### src/rtl/bcd_to_score.sv
// Sequential BCD-to-binary score converter: one digit per clock, MSD first, via acc*10+digit.
// Overflow handling selected by BCD_TO_SCORE_SATURATE_EN (defined: clamp to max, undefined: modulo wrap).
module bcd_to_score #(
  parameter int NUM_DIGITS = 4,
  parameter int SCORE_W    = 13
) (
  input  logic                    Clk,
  input  logic                    Reset_n,
  input  logic                    Start,
  input  logic [4*NUM_DIGITS-1:0] Digits,
  output logic [SCORE_W-1:0]      Score,
  output logic                    Valid,
  output logic                    Busy,
  output logic                    Error,
  output logic                    Overflow
);

  localparam int ACC_W = SCORE_W + 4;
  localparam int IDX_W = $clog2(NUM_DIGITS);

  typedef enum logic [1:0] {S_IDLE, S_CONV, S_DONE} state_t;

  state_t                  state_q, state_d;
  logic [4*NUM_DIGITS-1:0] digits_q, digits_d;
  logic [ACC_W-1:0]        acc_q, acc_d;
  logic [IDX_W-1:0]        idx_q, idx_d;
  logic                    inv_q, inv_d;
  logic [SCORE_W-1:0]      score_q, score_d;
  logic                    err_q, err_d;
  logic                    ovf_q, ovf_d;
  logic                    valid_q, valid_d;

  logic [3:0]              cur_digit;
  logic [ACC_W-1:0]        acc_mac;
  logic                    in_invalid;

  assign cur_digit = digits_q[{idx_q, 2'b00} +: 4];
  assign acc_mac   = (acc_q << 3) + (acc_q << 1) + {{(ACC_W-4){1'b0}}, cur_digit};

  always_comb begin
    in_invalid = 1'b0;
    for (int i = 0; i < NUM_DIGITS; i++) begin
      if (Digits[4*i +: 4] > 4'd9) in_invalid = 1'b1;
    end
  end

  always_comb begin
    state_d  = state_q;
    digits_d = digits_q;
    acc_d    = acc_q;
    idx_d    = idx_q;
    inv_d    = inv_q;
    score_d  = score_q;
    err_d    = err_q;
    ovf_d    = ovf_q;
    valid_d  = 1'b0;
    case (state_q)
      S_IDLE: begin
        if (Start) begin
          digits_d = Digits;
          acc_d    = '0;
          idx_d    = IDX_W'(NUM_DIGITS - 1);
          inv_d    = in_invalid;
          state_d  = S_CONV;
        end
      end
      S_CONV: begin
        acc_d = acc_mac;
        if (idx_q == '0) begin
          // Result is registered on the same edge that enters DONE.
          state_d = S_DONE;
          valid_d = 1'b1;
          if (inv_q) begin
            score_d = '0;
            err_d   = 1'b1;
            ovf_d   = 1'b0;
          end else if (|acc_mac[ACC_W-1:SCORE_W]) begin
            err_d = 1'b0;
            ovf_d = 1'b1;
`ifdef BCD_TO_SCORE_SATURATE_EN
            score_d = '1;
`else
            score_d = acc_mac[SCORE_W-1:0];
`endif
          end else begin
            score_d = acc_mac[SCORE_W-1:0];
            err_d   = 1'b0;
            ovf_d   = 1'b0;
          end
        end else begin
          idx_d = idx_q - IDX_W'(1);
        end
      end
      S_DONE: begin
        state_d = S_IDLE;
      end
      default: begin
        state_d = S_IDLE;
      end
    endcase
  end

  always_ff @(posedge Clk) begin
    if (!Reset_n) begin
      state_q  <= S_IDLE;
      digits_q <= '0;
      acc_q    <= '0;
      idx_q    <= '0;
      inv_q    <= 1'b0;
      score_q  <= '0;
      err_q    <= 1'b0;
      ovf_q    <= 1'b0;
      valid_q  <= 1'b0;
    end else begin
      state_q  <= state_d;
      digits_q <= digits_d;
      acc_q    <= acc_d;
      idx_q    <= idx_d;
      inv_q    <= inv_d;
      score_q  <= score_d;
      err_q    <= err_d;
      ovf_q    <= ovf_d;
      valid_q  <= valid_d;
    end
  end

  assign Score    = score_q;
  assign Valid    = valid_q;
  assign Busy     = (state_q != S_IDLE);
  assign Error    = err_q;
  assign Overflow = ovf_q;

endmodule

### config.mk
export PLATFORM = ihp-sg13g2
export DESIGN_NAME = bcd_to_score
export DESIGN_NICKNAME = d
export VERILOG_FILES = /design/src/rtl/bcd_to_score.sv
export SDC_FILE = /design/constraint.sdc
export NUM_CORES = 1
export LEC_CHECK = 0
export BUFFER_PORTS_ARGS = -buffer_cell sg13g2_buf_2
export CORE_MARGIN = 17
export CORE_UTILIZATION = 50
export CTS_BUF_LIST = sg13g2_buf_2
export DETAILED_ROUTE_END_ITERATION = 12
export GPL_ROUTABILITY_DRIVEN = 0
export MAX_ROUTING_LAYER = Metal4
export PLACE_DENSITY = 0.7
export RECOVER_POWER = 100
export SLEW_MARGIN = 15
export SYNTH_ARGS = -nofsm -noshare
export SYNTH_HDL_FRONTEND = slang
export SYNTH_SLANG_ARGS = --single-unit
### constraint.sdc
create_clock -name Clk -period 2.55 [get_ports Clk]
set_clock_uncertainty 0.2 [all_clocks]
set_input_delay 0.255 -clock Clk [delete_from_list [all_inputs] [get_ports Clk]]
set_output_delay 0.255 -clock Clk [all_outputs]
set_load 0.01 [all_outputs]
==> metrics.csv, run 1 <==
metric;value;unit
post-synth cell types;35;
RSZ-0062 raised after global routing;false;
row count;30;
Nets;622;
slew margin rel.;90.4;%
CP Data Arrival Time;2320;ps
Peak Freq;418;MHz
crit-path max FO;5;
Pre-antenna DRT Iters;4;
max-fanout violation count;0;
fin crit period;2390;ps
most frequent cells in the layout;buf_1 (63), dfrbpq_1 (53), tiehi (53);
commonest non-fill, non-tap cell in the layout;buf_1;
Core Region;0.0132;sq mm
yosys warns;1;
Crit. End Element;register;
Die Area;0.0228;sq mm
Crit path required time;2480;ps
initial antenna violation count;0;
Initial Utilization;51.9;%
worst hold endpoint;acc_q[15];
r2r endpoint;Score[7];
power density over cell area;206;mW/mm^2
clk buf depth;2;
setup_tns;0;ps
Avg Cell Area, Syn;14.1;sq um
CTS Sinks;53;
largest net degree at the start of global routing;9;
Fillers;741;
# DRC;0;
FF-to-FF Start;idx_q[1];
Worst-path clk slew;80;ps
I/O pin count;36;
Die Span Y;151;um
CP Launch Type;register;
Setup WS pre-CTS;148;ps
Fin Hold WS;112;ps
GRT Overall Usage;11.8;%
Final Cycle Share;93.8;%
vias in the first global route;3652;
Starting DRT DRC Count;271;
WL final;13.5;mm
setup violators final;0;
vias per std cell;5.98;
sequential fraction of the synthesis area;38.0;%
CTS tree;done;
final setup margin;157;ps
Worst-Margin Slew;242;ps
Well Taps;0;
pins over their slew limit;0;
hpwl dp;10.7;mm
Clk Tree Root Cell;buf_2;
Synth Register Bits;53;
number of buffers created by CTS;9;
P&R area growth vs syn;14.1;%
H-tree levels;3;
Cells on Worst Hold Path;2;
IO buf count;35;
ANT cells;0;
first-pass GRT wire length;22.3;mm
DR WL/cell;22.4;um
Mapped Cells;483;
synthesized area;0.00683;sq mm
grt total ovfl;0;
Reg2Reg Setup Slack;160;ps
hold_sp;acc_q[15];
DR vias;3614;
Hold Vio Cnt, Final;0;
leak pwr;0.365;uW
Clk Latency, worst-skew pair;270;ps
Chip Width;151;um
remaining antenna violation count after routing;0;
HP Class;reg2reg;
ys flop type;dfrbpq_1;
worst vdd ir;4.21;mV
Max-cap violations;0;
status;complete, no violations;
# resized after CTS;0;
Setup CP Type;reg2reg;
fraction of layout cells with a size suffix above 1;4.80;%
Reg2Reg Depth;12;
total power;1610;uW
[layer usage]
layer	up-vias	share of wire, %	routed length, um	track usage, %
Metal1	1872	-	-	-
Metal4	0	5.6	761	0.508
Metal3	122	41	5500	12.7
Metal2	1620	54	7240	22.0
Metal5	-	0	0	-
[final cells by class]
class | instances | area [sq um] | area share (%)
multi-input cells | 369 | 3710 | 47.6
inverters | 19 | 103 | 1.33
flip-flops and latches | 53 | 2600 | 33.3
repair buffers | 98 | 905 | 11.6
clock buffers | 9 | 81.6 | 1.05
tie cells | 53 | 385 | 4.93
clock inverters | 3 | 16.3 | 0.209
[logic make-up (layout without fill, tap and decap cells)]
family / after synthesis / in the layout / share of synthesized area (%)
compound gates: 126 / 126 / 18.6
xor+xnor: 38 / 38 / 8.07
buf+inv: 60 / 129 / 7.60
flops: 53 / 53 / 38.0
mux: 7 / 7 / 3.03
other cells: 1 / 53 / 0.106
simple gates: 198 / 198 / 24.6
[where the power goes]
part           internal (uW)  switching, uW
combinational           89.1            103
sequential              1150           16.9
clock                   73.9            171
[worst max-delay path: stages, from the launching register on]
cell and delay [ps]:
dfrbpq_1 270, mux4_1 320, xnor2_1 160, nand2_1 90
o21ai_1 180, buf_1 150, a21o_1 200, and2_1 160
nor4_1 50, a221oi_1 100, nand2_1 120, xnor2_1 130
o21ai_1 120
[worst max-delay path by stage]
stage,startpoint,to,slack [ps]
after detailed placement,idx_q[1],Overflow,150
after floorplan,idx_q[1],Overflow,380
final,idx_q[1],Score[7],160
after global routing,idx_q[1],Overflow,8
after global placement,idx_q[1],Overflow,280
after CTS,idx_q[1],Overflow,110
[sequential cells by signal, summed over array words and instances (netlist names)]
| signal | cells |
|---|---|
| inv_q | 1 |
| Error | 1 |
| Valid | 1 |
| Score | 13 |
| acc_q | 16 |
| Overflow | 1 |
| state_q | 2 |
| digits_q | 16 |
| idx_q | 2 |
[Yosys cell counts (3+ instances only)]
cell	number	area share [%]
a21oi_1	39	5.2
nor2_1	44	4.7
buf_1	28	3.0
o21ai_1	48	6.4
a21o_1	12	2.2
mux2_1	3	0.80
nand2b_1	33	4.4
buf_2	3	0.40
a221oi_1	8	1.7
inv_1	19	1.5
nand3b_1	4	0.74
nor2b_1	5	0.66
nor3_1	14	1.9
nand3_1	10	1.3
buf_4	8	1.7
nand4_1	5	0.80
or2_1	10	1.3
a22oi_1	18	2.9
nand2_1	51	5.4
and2_1	11	1.5
xnor2_1	26	5.5
dfrbpq_1	53	38
mux4_1	4	2.2
xor2_1	12	2.5
nor4_1	5	0.80
[what timing repair did]
action,4_1_cts,5_1_grt
hold endpoints to repair,17,2
hold buffers,17,1
endpoints found under the setup margin,0,1
setup buffers,0,1
[per-stage QoR]
step	cells	utilization [%]	area, sq um
2_1_floorplan	535	-	7210
3_3_place_gp	573	56.4	7430
3_5_place_dp	573	56.4	7430
4_1_cts	602	59.3	7810
5_1_grt	604	59.2	7800
6_report	604	59.2	7800
No activity file was read; power rests on OpenSTA's default activity.
==> run 2, diff against run 1 <==
--- a/config.mk
+++ b/config.mk
@@ -14,6 +14,7 @@
 export MAX_ROUTING_LAYER = Metal4
 export PLACE_DENSITY = 0.7
 export RECOVER_POWER = 100
+export SETUP_SLACK_MARGIN = 0.4
 export SLEW_MARGIN = 15
 export SYNTH_ARGS = -nofsm -noshare
 export SYNTH_HDL_FRONTEND = slang
==> run 2 against run 1 <==
Compared with the run above: sequential cell count did not move; sequential share of layout area shrank 0.58 points; via count grew 2.0%; utilization increased by 1.2 points; die area unchanged; register-to-register slack better by 80 ps; setup slack improved by 85 ps; critical path type unchanged.
==> metrics.csv, run 2 (same netlist as run 1, synthesis figures left out) <==
metric;value;unit
status;complete, no violations;
setup_tns;0;ps
Inst Count DP;568;
CTS tree;done;
WL final;13.6;mm
initial antenna violation count;0;
leak pwr;0.355;uW
row count;30;
I/O pin count;36;
Pre-antenna DRT Iters;4;
number of buffers created by CTS;9;
Reg2Reg Setup Slack;240;ps
GRT Overall Usage;11.8;%
final setup margin;242;ps
total power;1610;uW
Pint;1320;uW
Clk Tree Root Cell;buf_2;
Crit path required time;2500;ps
first-pass GRT wire length;22.3;mm
clk buf depth;2;
Peak Freq;433;MHz
IO buf count;35;
Initial Utilization;51.9;%
max-fanout violation count;0;
Nets;639;
worst vdd ir;7.49;mV
CP Launch Type;register;
HP Class;reg2reg;
sw frac;18.3;%
Well Taps;0;
hpwl dp;10.3;mm
crit-path max FO;5;
Starting DRT DRC Count;275;
DR vias;3685;
routed length on Metal4;759;um
vias in the first global route;3669;
CP endpoint;Overflow;
P&R area growth vs syn;16.4;%
CTS Sinks;53;
Final Cycle Share;90.5;%
H-tree levels;3;
power density over cell area;203;mW/mm^2
Chip Width;151;um
Clock Power Share;15.3;%
pins over their slew limit;0;
Worst-Margin Slew;242;ps
NetSw;295;uW
slew margin rel.;90.4;%
most frequent cells in the layout;buf_1 (75), tiehi (53), nand2_1 (51);
Die Area;0.0228;sq mm
Reg2Reg Depth;12;
Worst-path clk slew;90;ps
final instance area;0.00795;sq mm
WL Metal2;7.29;mm
FF-to-FF Start;idx_q[1];
Worst Setup SP;idx_q[1];
fin crit period;2310;ps
Hold Vio Cnt, Final;0;
Max-cap violations;0;
setup violators final;0;
RSZ-0062 raised after global routing;true;
r2r endpoint;Overflow;
Setup WS pre-CTS;59.9;ps
largest net degree at the start of global routing;9;
CP Data Arrival Time;2260;ps
Setup CP Type;reg2reg;
Crit. End Element;register;
DR WL/cell;21.9;um
power share of the combinational group;12.1;%
Flop pwr share;72.5;%
vias per std cell;5.93;
Die Span Y;151;um
Core Region;0.0132;sq mm
Clk Latency, worst-skew pair;270;ps
fraction of layout cells with a size suffix above 1;6.60;%
grt total ovfl;0;
Final Non-Filler Cells;621;
# DRC;0;
ANT cells;0;
routed length on Metal3;5.56;mm
commonest non-fill, non-tap cell in the layout;buf_1;
remaining antenna violation count after routing;0;
Placed Area;0.00740;sq mm
[run 2: changes by cell type in the layout (fill, tap and decap cells not counted)]
| cell | change |
|---|---|
| dfrbpq_2 | +3 |
| dfrbpq_1 | -3 |
| a21oi_1 | -1 |
| buf_2 | +5 |
| nor2_1 | -2 |
| nor2b_2 | +1 |
| buf_1 | +12 |
| nor2b_1 | -1 |
| a21oi_2 | +1 |
| nor2_2 | +2 |
[run 2: how the worst min path moves through the flow]
| stage | endpoint | from | cells after the start | slack, ps |
|---|---|---|---|---|
| 4_1_cts | state_q[0] | Start | 3 | 5 |
| 3_3_place_gp | Score[8] | Score[8] | 2 | 80 |
| 3_5_place_dp | Score[8] | Score[8] | 2 | 90 |
| 2_1_floorplan | acc_q[15] | acc_q[15] | 2 | 70 |
| 6_report | Score[8] | Score[8] | 2 | 100 |
| 5_1_grt | Score[7] | Score[7] | 2 | 140 |
[run 2: area by class of cell]
type / instances / area, sq um
clock inverters: 3 / 16.3
inverters: 19 / 103
tie cells: 53 / 385
fillers: 744 / 5220
multi-input cells: 369 / 3730
flip-flops and latches: 53 / 2600
repair buffers: 115 / 1040
clock buffers: 9 / 81.6
[run 2: worst max-delay path, cell delays in order, from the launching register on]
cell and delay [ps]:
dfrbpq_1 280, mux4_1 300, a21o_1 140, a22oi_1 100
o21ai_1 130, a221oi_1 190, buf_2 130, nor3_1 50
or4_1 210, o21ai_1 120, xnor2_1 110, and4_1 180
o21ai_1 60
[run 2: timing repair]
action                     4_1_cts  5_1_grt
hold endpoints to repair        18        1
setup endpoints to repair       12       12
gates resized for setup          7        6
pin swaps                       15        6
setup buffers                   16        7
hold buffers                    17        1
[run 2: routing by layer]
| layer | vias up | track usage (%) | share of wire, % |
|---|---|---|---|
| Metal5 | - | - | 0 |
| Metal1 | 1911 | - | - |
| Metal4 | 0 | 0.244 | 5.6 |
| Metal3 | 116 | 12.0 | 41 |
| Metal2 | 1658 | 23.0 | 54 |
[run 2: power by group through the flow]
stage               Combinational (uW)  Clock (uW)  Sequential, uW
finish                             196         247            1170
global route                       218         289            1170
CTS                                191         260            1170
detailed placement                 167           0            1200
global placement                   164           0            1200
floorplan                          141           0            1190
[run 2: stage by stage]
step	hold slack (ps)	utilization, %
after global routing	136	60.4
after floorplan	72.2	-
after CTS	5.03	60.1
after global placement	81.5	56.2
final	105	60.4
after detailed placement	87.7	56.2
==> run 3, diff against run 2 <==
--- a/config.mk
+++ b/config.mk
@@ -12,7 +12,7 @@
 export DETAILED_ROUTE_END_ITERATION = 12
 export GPL_ROUTABILITY_DRIVEN = 0
 export MAX_ROUTING_LAYER = Metal4
-export PLACE_DENSITY = 0.7
+export PLACE_DENSITY = 0.72
 export RECOVER_POWER = 100
 export SETUP_SLACK_MARGIN = 0.4
 export SLEW_MARGIN = 15
==> constraint.sdc (replaced) <==
create_clock -name Clk -period 1.9 [get_ports Clk]
set_clock_uncertainty 0.2 [all_clocks]
set_input_delay 0.19 -clock Clk [delete_from_list [all_inputs] [get_ports Clk]]
set_output_delay 0.19 -clock Clk [all_outputs]
set_load 0.01 [all_outputs]
==> run 3 against run 2 <==
Compared with the run above: the flow now finishes with violations (setup timing); critical path depth is 8 higher; cell count is 19% higher; sequential share of layout area fell by 3.8 points; register-to-register slack got worse by 630 ps; via count up 16%; cell area rose by 13%; worst hold slack worse by 47 ps; sequential cell count unchanged; die area unchanged; largest cell class unchanged; largest power group unchanged; highest routed layer unchanged.
==> metrics.csv, run 3 (same netlist as run 1, synthesis figures left out) <==
metric;value;unit
status;finished with violations;
failing checks;setup timing;
r2r endpoint;Score[3];
initial antenna violation count;0;
largest net degree at the start of global routing;9;
Final Non-Filler Cells;740;
Metal4 GRT Util;0.386;%
fraction of layout cells with a size suffix above 1;10.8;%
WL final;15.5;mm
CP Data Arrival Time;2240;ps
number of buffers created by CTS;9;
CP Launch Type;register;
Chip Width;151;um
GRT Overall Usage;13.0;%
Fin Hold WS;57.3;ps
Crit. End Element;register;
Crit path required time;1850;ps
CTS tree;done;
commonest non-fill, non-tap cell in the layout;buf_1;
P&R area growth vs syn;31.4;%
most frequent cells in the layout;buf_1 (159), buf_2 (60), tiehi (53);
Initial Utilization;51.9;%
slew margin rel.;82.1;%
fin crit period;2290;ps
clk buf depth;2;
first-pass GRT wire length;24.8;mm
DR vias;4260;
Placed Area;0.00817;sq mm
cell breakdown of the critical path;mux4_1 > xnor2_1 > buf_1 > buf_1 > buf_1 > buf_1 > buf_1 > buf_1 > buf_1 > buf_1 > buf_1 > buf_2 > buf_2 > buf_2 > buf_1 > buf_1 > buf_2 > xor2_1 > a22oi_1 > nor2_1;
Clk Latency, worst-skew pair;280;ps
I/O pin count;36;
worst vdd ir;3.76;mV
max-fanout violation count;0;
Core Region;0.0132;sq mm
leak pwr;0.307;uW
Starting DRT DRC Count;338;
RSZ-0062 raised after global routing;true;
Nets;754;
Hold Vio Cnt, Final;0;
remaining antenna violation count after routing;0;
Largest stage delay, worst path;260;ps
ANT cells;0;
final instance area;0.00898;sq mm
Worst Setup SP;idx_q[1];
crit-path max FO;4;
Die Area;0.0228;sq mm
HP Class;in2reg;
Worst-path clk slew;100;ps
IO buf count;35;
Inst Count DP;664;
H-tree levels;3;
Max-cap violations;0;
vias in the first global route;4168;
Well Taps;0;
busiest grt layer;Metal2;
Worst-Margin Slew;450;ps
most used cell along the critical path;buf_1;
pins over their slew limit;0;
grt total ovfl;0;
Peak Freq;436;MHz
final setup margin;-392;ps
vias per std cell;5.76;
FF-to-FF Start;idx_q[1];
Final Cycle Share;121;%
# DRC;0;
Pre-antenna DRT Iters;4;
DR WL/cell;20.9;um
Clk Tree Root Cell;buf_2;
row count;30;
post-layout util;68.2;%
Die Span Y;151;um
CP endpoint;Score[3];
Setup CP Type;reg2reg;
hpwl dp;11.1;mm
Reg2Reg Depth;20;
power density over cell area;255;mW/mm^2
CP max-delay cell;mux4_1;
setup violators final;20;
routing usage on Metal2;25.1;%
Metal3 GRT Util;13.3;%
CTS Sinks;53;
Reg2Reg Setup Slack;-390;ps
Fillers;671;
==> run 3: report_power, final <==
group / internal (uW) / switching, uW / total, uW
clock: 139 / 253 / 392
combinational: 170 / 168 / 337
sequential: 1540 / 21.7 / 1570
total: 1850 / 442 / 2290
==> run 3: layout make-up <==
| cell class | count | area, sq um | area share, % |
|---|---|---|---|
| clock inverters | 3 | 16.3 | 0.182 |
| flip-flops and latches | 53 | 2600 | 28.9 |
| tie cells | 53 | 385 | 4.28 |
| inverters | 19 | 103 | 1.15 |
| multi-input cells | 369 | 3770 | 42.0 |
| repair buffers | 230 | 1980 | 22.1 |
| clock buffers | 13 | 118 | 1.31 |
==> run 3: worst min-delay path by stage <==
stage	start	endpoint	slack (ps)	depth (start not counted)
after detailed placement	acc_q[15]	acc_q[15]	90	2
final	Start	idx_q[0]	60	4
after floorplan	acc_q[15]	acc_q[15]	70	2
after CTS	Start	idx_q[0]	20	4
after global placement	Score[8]	Score[8]	80	2
after global routing	Start	idx_q[1]	50	4
==> run 3: layer usage <==
layer | wire (um) | share of wire, %
Metal4 | 1110 | 7.1
Metal5 | 0 | 0
Metal2 | 8150 | 53
Metal3 | 6230 | 40
==> run 3: what timing repair did <==
action / 4_1_cts / 5_1_grt
endpoints found under the setup margin: 27 / 43
resized for setup: 14 / 26
pin swaps: 16 / 10
hold endpoints to repair: 23 / 0
hold buffers: 21 / 0
setup buffers: 33 / 6
==> run 3: per-stage QoR <==
| stage | setup TNS (ps) | setup slack [ps] | power [uW] |
|---|---|---|---|
| 6_report | -4570 | -392 | 2290 |
| 3_3_place_gp | -2190 | -272 | 1850 |
| 2_1_floorplan | -738 | -185 | 1780 |
| 4_1_cts | -3050 | -281 | 2280 |
| 3_5_place_dp | -3040 | -346 | 1860 |
| 5_1_grt | -7440 | -539 | 2380 |
==> run 3: critical path, delay by kind of cell (launching register included) <==
kind	cells	cell delay [ps]
buf+inv	15	1030
xor+xnor	2	300
mux	1	260
flops	1	230
compound gates	1	90
simple gates	1	70
